===== config.mk =====
export PLATFORM = asap7
export DESIGN_NAME = multi_channel_counter
export DESIGN_NICKNAME = d
export VERILOG_FILES = /design/src/rtl/multi_channel_counter.sv
export SDC_FILE = /design/constraint.sdc
export NUM_CORES = 1
export LEC_CHECK = 0
export BUFFER_PORTS_ARGS = -buffer_cell BUFx2_ASAP7_75t_R
export CAP_MARGIN = 0
export CORE_MARGIN = 1
export CORE_UTILIZATION = 25
export CORNER = BC
export DETAILED_ROUTE_END_ITERATION = 8
export GPL_TIMING_DRIVEN = 1
export SYNTH_ARGS = -nofsm -noshare
export SYNTH_HDL_FRONTEND = slang
export SYNTH_SLANG_ARGS = --single-unit

===== constraint.sdc =====
# times in ps, capacitances in fF
create_clock -name clk -period 400 [get_ports clk]
set_input_delay 60 -clock clk [delete_from_list [all_inputs] [get_ports clk]]
set_output_delay 60 -clock clk [all_outputs]
set_load 0.5 [all_outputs]

===== src/rtl/multi_channel_counter.sv =====
// multi_channel_counter: N independent up/down counters with load, a programmable
// terminal value, per-channel wrap/saturate mode, event pulses and sticky status.
module multi_channel_counter #(
  parameter int unsigned WIDTH    = 8,
  parameter int unsigned CHANNELS = 4
) (
  input  logic                        clk,
  input  logic                        reset_n,
  input  logic [CHANNELS-1:0]         en,
  input  logic [CHANNELS-1:0]         dir_up,
  input  logic [CHANNELS-1:0]         sat_mode,
  input  logic [CHANNELS-1:0]         load,
  input  logic [CHANNELS*WIDTH-1:0]   load_val,
  input  logic [CHANNELS*WIDTH-1:0]   limit,
  input  logic [CHANNELS-1:0]         clr_sticky,
  output logic [CHANNELS*WIDTH-1:0]   count,
  output logic [CHANNELS-1:0]         ovf,
  output logic [CHANNELS-1:0]         unf,
  output logic [CHANNELS-1:0]         ovf_sticky,
  output logic [CHANNELS-1:0]         unf_sticky,
  output logic [CHANNELS-1:0]         at_limit
);

  localparam int unsigned CW = CHANNELS * WIDTH;

  logic [CW-1:0]       cnt_d;
  logic [CHANNELS-1:0] ovf_d;
  logic [CHANNELS-1:0] unf_d;

  // Per-channel next count and boundary events: load > enabled step > hold.
  always_comb begin
    logic [WIDTH-1:0] cur;
    logic [WIDTH-1:0] lim;
    logic [WIDTH-1:0] lv;
    cnt_d = count;
    ovf_d = '0;
    unf_d = '0;
    cur   = '0;
    lim   = '0;
    lv    = '0;
    for (int i = 0; i < int'(CHANNELS); i++) begin
      cur = count[i*WIDTH +: WIDTH];
      lim = limit[i*WIDTH +: WIDTH];
      lv  = load_val[i*WIDTH +: WIDTH];
      if (load[i]) begin
        cnt_d[i*WIDTH +: WIDTH] = (lv > lim) ? lim : lv;
      end else if (en[i]) begin
        if (dir_up[i]) begin
          if (cur < lim) begin
            cnt_d[i*WIDTH +: WIDTH] = cur + WIDTH'(1);
          end else begin
            // At or above the bound (limit may have been lowered under us).
            ovf_d[i] = 1'b1;
            cnt_d[i*WIDTH +: WIDTH] = sat_mode[i] ? lim : '0;
          end
        end else begin
          if (cur > lim) begin
            // Re-clamp into range after a limit decrease; not an event.
            cnt_d[i*WIDTH +: WIDTH] = lim;
          end else if (cur != '0) begin
            cnt_d[i*WIDTH +: WIDTH] = cur - WIDTH'(1);
          end else begin
            unf_d[i] = 1'b1;
            cnt_d[i*WIDTH +: WIDTH] = sat_mode[i] ? '0 : lim;
          end
        end
      end
    end
  end

  // Terminal-value compare straight from the registered count and live limit.
  always_comb begin
    at_limit = '0;
    for (int i = 0; i < int'(CHANNELS); i++) begin
      at_limit[i] = (count[i*WIDTH +: WIDTH] >= limit[i*WIDTH +: WIDTH]);
    end
  end

  // State registers; a simultaneous event beats the sticky clear.
  always_ff @(posedge clk) begin
    if (!reset_n) begin
      count      <= '0;
      ovf        <= '0;
      unf        <= '0;
      ovf_sticky <= '0;
      unf_sticky <= '0;
    end else begin
      count      <= cnt_d;
      ovf        <= ovf_d;
      unf        <= unf_d;
      ovf_sticky <= (ovf_sticky & ~clr_sticky) | ovf_d;
      unf_sticky <= (unf_sticky & ~clr_sticky) | unf_d;
    end
  end

endmodule


==> results.toml, run 1 <==
[status]
outcome = "finished, final reports clean"

[setup_path]
setup.worst_path.class = "reg -> out"
worst_ep_required_time_ps = 340
cp-end-kind = "output port"
crit_path_top_delay_cell = "DFFHQNx1"
start_kind = "flop"
crit_chain = "OA211x2 -> OR5x1 -> AO21x1 -> NAND2x2 -> BUFx2"
arrival_ps = 288
crit_fanout = 12
slowest_delay_ps = 69

[cts]
clock_sinks = 48
cts_root_buf = "BUFx4"
cts_setup_buffers = 0
cts_inserted_buffers = 5
clk_latency_ps = 48
max-clock-path-buffers = 2
cts_htree_levels = 2
clk_pin_slew_ps = 23
postCtsHoldBufs = 0
cts_tree = "built"
cts_resized = 0

[place]
io_buffers = 137
place.gp.congestion = 0.566
dp_hpwl_um = 2150
dp_cells = 1177
placed_cell_area_um2 = 111

[floorplanning]
die_w_um = 22.5
start_util = 0.253
fp.coreArea_um2 = 413
num_io_pins = 138
rows = 75
die-area_um2 = 504
die_h_um = 22.5

[drt]
ant_nets = 0
drc_errors = 0
vias_per_cell = 7.61
vias = 9012
wl_m4_um = 290
wl_m3_um = 1330
drt_first_pass_iters = 4
wl_per_cell_um = 2.36
drtIter0Drc = 174
routed_wl_um = 2790
routedLengthm2_um = 1100

[sta]
setup_tns_ps = 0
fin_crit_ps = 348
slew_viol_final = 0
fmax_mhz = 2870
hold_viol = 0
worst_slew_pin_slew_ps = 151
rsz0062_at_grt = "false"
skew_ps = 2.99
setup_viol = 0
max_slew_margin = 0.529
holdWs_ps = 25.1
fin_crit_sh = 0.870

[global_routing]
grt_usage = 0.0652
grt_overflow = 0
busiest_layer = "M2"
grt_pass1_vias = 8158
grt_use_m3 = 0.129
grt_pass1_wl_um = 4260
grtUsagem2 = 0.151
grt_max_degree = 50
use_m4 = 0.0246

[synth]
synth_fa_ha_area_frac = 0.0201
synth_comb_area_leader = "simple AND/OR/NAND/NOR gates"
ys_seq_area_frac = 0.134
netlist_area_um2 = 105
yosysUniqueCellTypes = 40
synthXorXnorAreaFrac = 0.109
yosys.area_share.simple = 0.387
synth.net_count = 1060
syn_area_per_cell_um2 = 0.107
ys_seq_elements = 48
syn_inst = 974
synth_compound_area_frac = 0.231
yosysWarnings = 1

[cells_and_area]
post_layout_nonfiller_instances = 1185
antenna_cells = 0
drive_gt1_frac = 0.421
layout_commonest_cell = "BUFx2"
final_cell_mix = "BUFx2, AND3x1, INVx1"
fin_nets = 1120
area_growth_syn_to_layout_pct = 7.30
fin_area_um2 = 112

[pwr]
peakVddDrop_uv = 1980
power_density_mw_per_mm2 = 8180
leakage_nw = 78.6

[flow_run]
drv_cap = 0

[worst_hold_path]
hold_class = "in -> reg"
per-stage QoR:
step | power (mW) | util | setup WS [ps]
after floorplan | 0.713 | - | 126
after global placement | 0.768 | 0.269 | 96.5
after detailed placement | 0.769 | 0.269 | 94.0
after CTS | 0.923 | 0.272 | 50.9
after global routing | 0.954 | 0.272 | 40.5
final | 0.919 | 0.272 | 52.0
registers in the layout, summed over array words and instances, names as in the netlist:
name	flops
ovf	4
unf_sticky	4
ovf_sticky	4
unf	4
count	32
power breakdown:
part | total [mW] | switching, mW | internal (mW) | leakage, nW
registers | 0.247 | 0.0449 | 0.202 | 7.78
clock network | 0.154 | 0.0726 | 0.0816 | 1.11
logic | 0.517 | 0.230 | 0.287 | 69.7
total | 0.919 | 0.348 | 0.571 | 78.6
worst paths after layout:
path	from	end	slack, ps	cells after the start
hold / removal	en[1]	ovf[1]$_SDFF_PN0_	25	2
setup / recovery	count[16]$_SDFFE_PN0P_	at_limit[2]	52	5
hold reg to reg	unf_sticky[1]$_SDFF_PN0_	unf_sticky[1]$_SDFF_PN0_	50	2
setup reg to reg	count[16]$_SDFFE_PN0P_	count[17]$_SDFFE_PN0P_	102	7
area by class of cell:
cell class / count / area, um2
flip-flops and latches: 48 / 14.0
clock buffers: 7 / 1.18
fillers: 1913 / 301
multi-input cells: 741 / 78.2
inverters: 100 / 4.45
clock inverters: 1 / 0.0729
well taps: 150 / 4.37
repair buffers: 138 / 10.1
metal layers:
layer / vias up / share of wire
M7: - / 0
M6: 0 / 0
M5: 0 / 0.027
M4: 83 / 0.10
M3: 547 / 0.48
M2: 4879 / 0.39
M1: 3503 / -
critical path: cells and delay by family, from the launching register on:
family	cells	cell delay (ps)
AOI/OAI and AO/OA	2	83
buffers and inverters	1	20
DFF	1	69
and+or+nand+nor	2	65
logic make-up (layout without fill, tap and decap cells):
family          after synthesis  after routing
compound gates              220            220
xor+xnor                     70             70
fa+ha+maj                    16             16
buf+inv                     185            246
flops                        48             48
simple gates                435            435
cells in the mapped netlist:
| library cell | number | area [um2] |
|---|---|---|
| INVx4 | 1 | 0.0875 |
| OA211x2 | 38 | 4.43 |
| AND2x4 | 4 | 0.583 |
| BUFx6f | 13 | 1.90 |
| OR4x1 | 25 | 2.55 |
| BUFx3 | 30 | 2.62 |
| AO211x2 | 3 | 0.700 |
| NAND3x1 | 3 | 0.481 |
| AND4x1 | 27 | 2.76 |
| MAJx2 | 16 | 2.10 |
| OR5x1 | 11 | 1.28 |
| NAND2x2 | 2 | 0.292 |
| XOR2x2 | 8 | 1.28 |
| XNOR2x1 | 10 | 1.75 |
| OA22x2 | 6 | 0.875 |
| AND5x2 | 1 | 0.292 |
| NOR2x1 | 49 | 4.29 |
| INVx1 | 97 | 4.24 |
| NAND2x1 | 46 | 4.02 |
| BUFx2 | 31 | 2.26 |
| AO32x1 | 7 | 0.816 |
| XNOR2x2 | 52 | 8.34 |
| AO22x1 | 4 | 0.525 |
| OR2x2 | 27 | 2.36 |
| AO21x1 | 63 | 5.51 |
| AOI22x1 | 2 | 0.292 |
| AND2x2 | 62 | 5.42 |
| NOR3x1 | 6 | 0.962 |
| INVx2 | 2 | 0.117 |
| OR3x1 | 37 | 3.24 |
| AOI21x1 | 9 | 1.05 |
| AND3x1 | 130 | 11.4 |
| BUFx4f | 11 | 1.28 |
| AO221x1 | 13 | 1.90 |
| AO21x2 | 3 | 0.306 |
| OA31x2 | 3 | 0.656 |
| OA21x2 | 62 | 6.33 |
| AND5x1 | 5 | 0.583 |
| DFFHQNx1 | 48 | 14.0 |
| OAI21x1 | 7 | 0.816 |
Note: power is estimated with default switching activity, not from simulation.
==> run 2, diff against run 1 <==
Clock period 400 ps to 300 ps, I/O delays scaled along.
==> run 2 against run 1 <==
  * Clock power decreased by 4%
  * Highest routed layer unchanged
  * Clock skew increased by 0.37 ps
  * Die area unchanged
  * Sequential power increased by 26%
  * Largest power group unchanged
  * Sequential share of layout area decreased by 0.23 points
  * Register-to-register slack got worse by 72 ps
==> results.toml, run 2 (same netlist as run 1, synthesis figures left out) <==
[sta]
setup_viol = 0
slew_viol_final = 0
max_slew_margin = 0.526
fmax_mhz = 3450
skew_ps = 3.36
rsz0062_at_grt = "false"
worst_slew_pin_slew_ps = 152
hold_viol = 0
fin_crit_ps = 290
setup_tns_ps = 0
fin_crit_sh = 0.967

[global_routing]
grt_pass1_wl_um = 4300
grt_overflow = 0
grt_max_degree = 50
grt_usage = 0.0660
grt_pass1_vias = 8152

[drt]
drc_errors = 0
vias_per_cell = 7.45
vias = 9121
ant_nets = 0
wl_per_cell_um = 2.33
routed_wl_um = 2860
drtIter0Drc = 206
drt_first_pass_iters = 4

[setup_path]
setup.worst_path.class = "reg -> out"
slowest_delay_ps = 53
path_buf_inv = 2
cp_top_family = "simple AND/OR/NAND/NOR gates"
crit_fanout = 14
worst_ep_required_time_ps = 255
crit_path_top_delay_cell = "DFFHQNx2"
start_kind = "flop"
crit_chain = "XNOR2x2 -> OR5x1 -> AO21x1 -> AND2x4 -> INVx4 -> BUFx2"
cp-end-kind = "output port"
arrival_ps = 245

[floorplanning]
die_h_um = 22.5
num_io_pins = 138
die_w_um = 22.5
rows = 75
fp.coreArea_um2 = 413
start_util = 0.253
die-area_um2 = 504

[cells_and_area]
fin_nets = 1160
final_cell_mix = "BUFx2, AND3x1, INVx1"
finish.utilization = 0.280
layout_commonest_cell = "BUFx2"
antenna_cells = 0
nFillCells = 1939
top_register = "count"
largest_reg_flops = 32
post_layout_nonfiller_instances = 1225
area_growth_syn_to_layout_pct = 10.6
drive_gt1_frac = 0.454

[cts]
clk_pin_slew_ps = 23
max-clock-path-buffers = 2
clock_sinks = 48
cts_htree_levels = 2
cts_tree = "built"
cts_root_buf = "BUFx4"
cts_inserted_buffers = 5
clk_latency_ps = 49

[pwr]
peakVddDrop_uv = 1840
leakage_nw = 82.5
power_density_mw_per_mm2 = 10400

[place]
place.gp.congestion = 0.560
io_buffers = 137
dp_cells = 1209
dp_hpwl_um = 2220

[status]
outcome = "finished, final reports clean"

[flow_run]
drv_cap = 0

[worst_hold_path]
hold_class = "in -> reg"
run 2: cell count changes in the layout (fill, tap and decap cells not counted), sizes merged:
cell,before,now
BUF,145,182
CKINVDC,0,1
INV,101,102
NAND2,48,49
run 2: area by class of cell:
class | instances | area, um2 | share of cell area
Multi-Input combinational cell | 742 | 78.3 | 0.676
Sequential cell | 48 | 14.2 | 0.122
Timing Repair Buffer | 177 | 13.5 | 0.117
Inverter | 100 | 4.48 | 0.0387
Tap cell | 150 | 4.37 | 0.0378
Clock buffer | 5 | 0.510 | 0.00441
Clock inverter | 3 | 0.467 | 0.00403
run 2: where the power goes:
part	internal, mW	total, mW	leakage (nW)	switching [mW]
clock	0.0475	0.148	0.572	0.101
sequential	0.272	0.310	8.26	0.0377
combinational	0.406	0.743	73.7	0.337
run 2: per-stage QoR:
step	hold WS, ps	power (mW)	instance area (um2)	setup WS (ps)
after detailed placement	49.5	1.05	114	14.4
after floorplan	44.5	0.950	105	40.9
after global placement	50.0	1.05	114	17.3
final	10.9	1.20	116	9.79
after global routing	6.57	1.25	116	0.683
after CTS	7.44	1.20	115	1.28
run 2: per-layer routing:
metal	track usage	part of all wire	vias up	routed length (um)
M4	0.0214	0.095	89	272
M2	0.159	0.41	4894	1170
M7	0	0	-	0
M3	0.126	0.46	555	1330
M6	0	0	0	0
M5	0.0158	0.032	0	92
M1	-	-	3583	-
run 2: repair_timing:
item	4_1_cts	5_1_grt
hold buffers	0	0
endpoints found under the setup margin	3	4
resized for setup	5	10
pin swaps	0	2
endpoints found under the hold margin	0	0
cloned	0	1
setup buffers	0	7
run 2: final timing paths:
path              cells past startpoint  slack, ps                      from                  endpoint
setup / recovery                      6         10     count[5]$_SDFFE_PN0P_               at_limit[0]
hold reg to reg                       2         50  unf_sticky[1]$_SDFF_PN0_  unf_sticky[1]$_SDFF_PN0_
hold / removal                        2         11                     en[1]         ovf[1]$_SDFF_PN0_
setup reg to reg                     10         30    count[24]$_SDFFE_PN0P_    count[26]$_SDFFE_PN0P_
run 2: worst reg2reg max path, stage by stage, from the launching register on:
cell	delay (ps)
DFFHQNx2	49
BUFx3	18
BUFx6f	14
AND5x1	34
AND3x1	32
NAND2x1	21
AO21x1	21
OA211x2	25
AO21x1	16
AO221x1	19
OA211x2	22
==> run 3, diff against run 2 <==
Settings changed: CAP_MARGIN 0 to 20, CELL_PAD_IN_SITES_DETAIL_PLACEMENT set to 1, CELL_PAD_IN_SITES_GLOBAL_PLACEMENT set to 1, PLACE_DENSITY_LB_ADDON set to 0.1.
==> run 3 against run 2 <==
  * Sequential share of layout area shrank 0.23 points
  * Clock-buffer cell count grew 3
  * Non-clock buffer count grew 21
  * Sequential power shrank 2%
  * Final cell count grew 1.7%
  * Clock skew grew 0.61 ps
  * Fmax grew 0.47%
  * Die area is the same
  * Wire length grew 14%
  * First-iteration DRC count grew 5.3%
  * Global-route usage grew 1.1 points
  * Critical path type unchanged
  * Largest cell class unchanged
==> results.toml, run 3 (same netlist as run 1, synthesis figures left out) <==
[status]
outcome = "finished, final reports clean"

[sta]
setup_viol = 0
fin_crit_sh = 0.963
hold_viol = 0
max_slew_margin = 0.649
holdWs_ps = 8.79
fmax_mhz = 3460
setup_tns_ps = 0
worst_slew_pin_slew_ps = 112
slew_viol_final = 0
rsz0062_at_grt = "false"
fin_crit_ps = 289
skew_ps = 3.97
setup_ws_ps = 11.2

[global_routing]
grt_pass1_vias = 8869
grt_pass1_wl_um = 4890
grt_max_degree = 30
grt_usage = 0.0767
grt_overflow = 0

[setup_path]
crit_fanout = 14
setup.worst_path.class = "reg -> out"
crit_chain = "AND2x2 -> OR5x1 -> AO21x1 -> AND2x4 -> INVx4 -> BUFx2"
crit_path_top_delay_cell = "DFFHQNx1"
arrival_ps = 244
start_kind = "flop"
crit_path_start = "count[3]$_SDFFE_PN0P_"
reg2reg_to = "count[26]$_SDFFE_PN0P_"
reg2regPathDepth = 8
slowest_delay_ps = 63
r2r_setup_slack_ps = 36
rr_startpoint = "count[28]$_SDFFE_PN0P_"
critPathCapture = "at_limit[0]"
worst_ep_required_time_ps = 255
cp-end-kind = "output port"

[cts]
clk_pin_slew_ps = 24
clock_sinks = 48
clk_latency_ps = 49
cts_htree_levels = 2
max-clock-path-buffers = 2
cts_inserted_buffers = 5
cts_tree = "built"
cts_root_buf = "BUFx4"

[cells_and_area]
final_cell_mix = "BUFx2, AND3x1, INVx1"
layout_commonest_cell = "BUFx2"
fin_nets = 1181
drive_gt1_frac = 0.461
largest_reg_flops = 32
area_growth_syn_to_layout_pct = 12.4
nFillCells = 2412
post_layout_nonfiller_instances = 1246
finish.utilization = 0.285
antenna_cells = 0
top_register = "count"
fin_area_um2 = 118

[floorplanning]
die-area_um2 = 504
die_h_um = 22.5
rows = 75
num_io_pins = 138
die_w_um = 22.5
start_util = 0.253
fp.coreArea_um2 = 413

[drt]
wl_per_cell_um = 2.62
drtIter0Drc = 217
ant_nets = 0
drt_first_pass_iters = 4
routed_wl_um = 3270
vias = 9279
vias_per_cell = 7.45
drc_errors = 0

[pwr]
peakVddDrop_uv = 3940
power_mw = 1.27
leakage_nw = 84.5
power_density_mw_per_mm2 = 10800

[worst_hold_path]
hold_class = "in -> reg"
hold_depth = 2

[place]
dp_cells = 1226
place.gp.congestion = 0.551
io_buffers = 137
place_worst_setup_slack_ps = 12.8
placed_cell_area_um2 = 115
dp_hpwl_um = 2540

[flow_run]
drv_cap = 0
run 3: how the worst min path moves through the flow:
stage | slack [ps] | end | start
floorplan | 44 | ovf[3]$_SDFF_PN0_ | en[3]
global placement | 50 | unf_sticky[1]$_SDFF_PN0_ | unf_sticky[1]$_SDFF_PN0_
detailed placement | 50 | unf_sticky[1]$_SDFF_PN0_ | unf_sticky[1]$_SDFF_PN0_
CTS | 4 | ovf[2]$_SDFF_PN0_ | en[2]
global route | 5 | ovf[2]$_SDFF_PN0_ | en[2]
finish | 9 | ovf[2]$_SDFF_PN0_ | en[2]
run 3: cell type report:
| cell class | instances | area, um2 | share of cell area |
|---|---|---|---|
| Clock buffer | 8 | 1.14 | 0.00966 |
| Inverter | 100 | 4.46 | 0.0379 |
| Multi-Input combinational cell | 742 | 78.3 | 0.665 |
| Sequential cell | 48 | 14.1 | 0.120 |
| Tap cell | 150 | 4.37 | 0.0372 |
| Timing Repair Buffer | 198 | 15.3 | 0.130 |
run 3: worst max-delay path, delay by kind of cell, from the launching register on:
family | cells | cell delay [ps]
compound gates | 1 | 20
buf+inv | 2 | 30
flops | 1 | 63
simple gates | 3 | 79
run 3: timing repair:
action / in CTS / in global routing
setup buffers: 2 / 9
gates cloned: 0 / 1
resized for setup: 5 / 5
setup endpoints to repair: 4 / 4
hold buffers: 0 / 0
run 3: where the power goes:
part / switching (mW) / internal (mW) / leakage, nW
sequential: 0.0314 / 0.271 / 8.14
combinational: 0.353 / 0.418 / 75.4
clock: 0.0962 / 0.0967 / 0.968
run 3: layer usage:
metal,GRT usage,share of wire,vias up,wire length [um]
M3,0.157,0.49,361,1590
M4,0.0195,0.052,77,171
M6,0,0,0,0
M2,0.180,0.44,5212,1430
M5,0.0145,0.023,0,75
M7,0,0,-,0
M1,-,-,3629,-
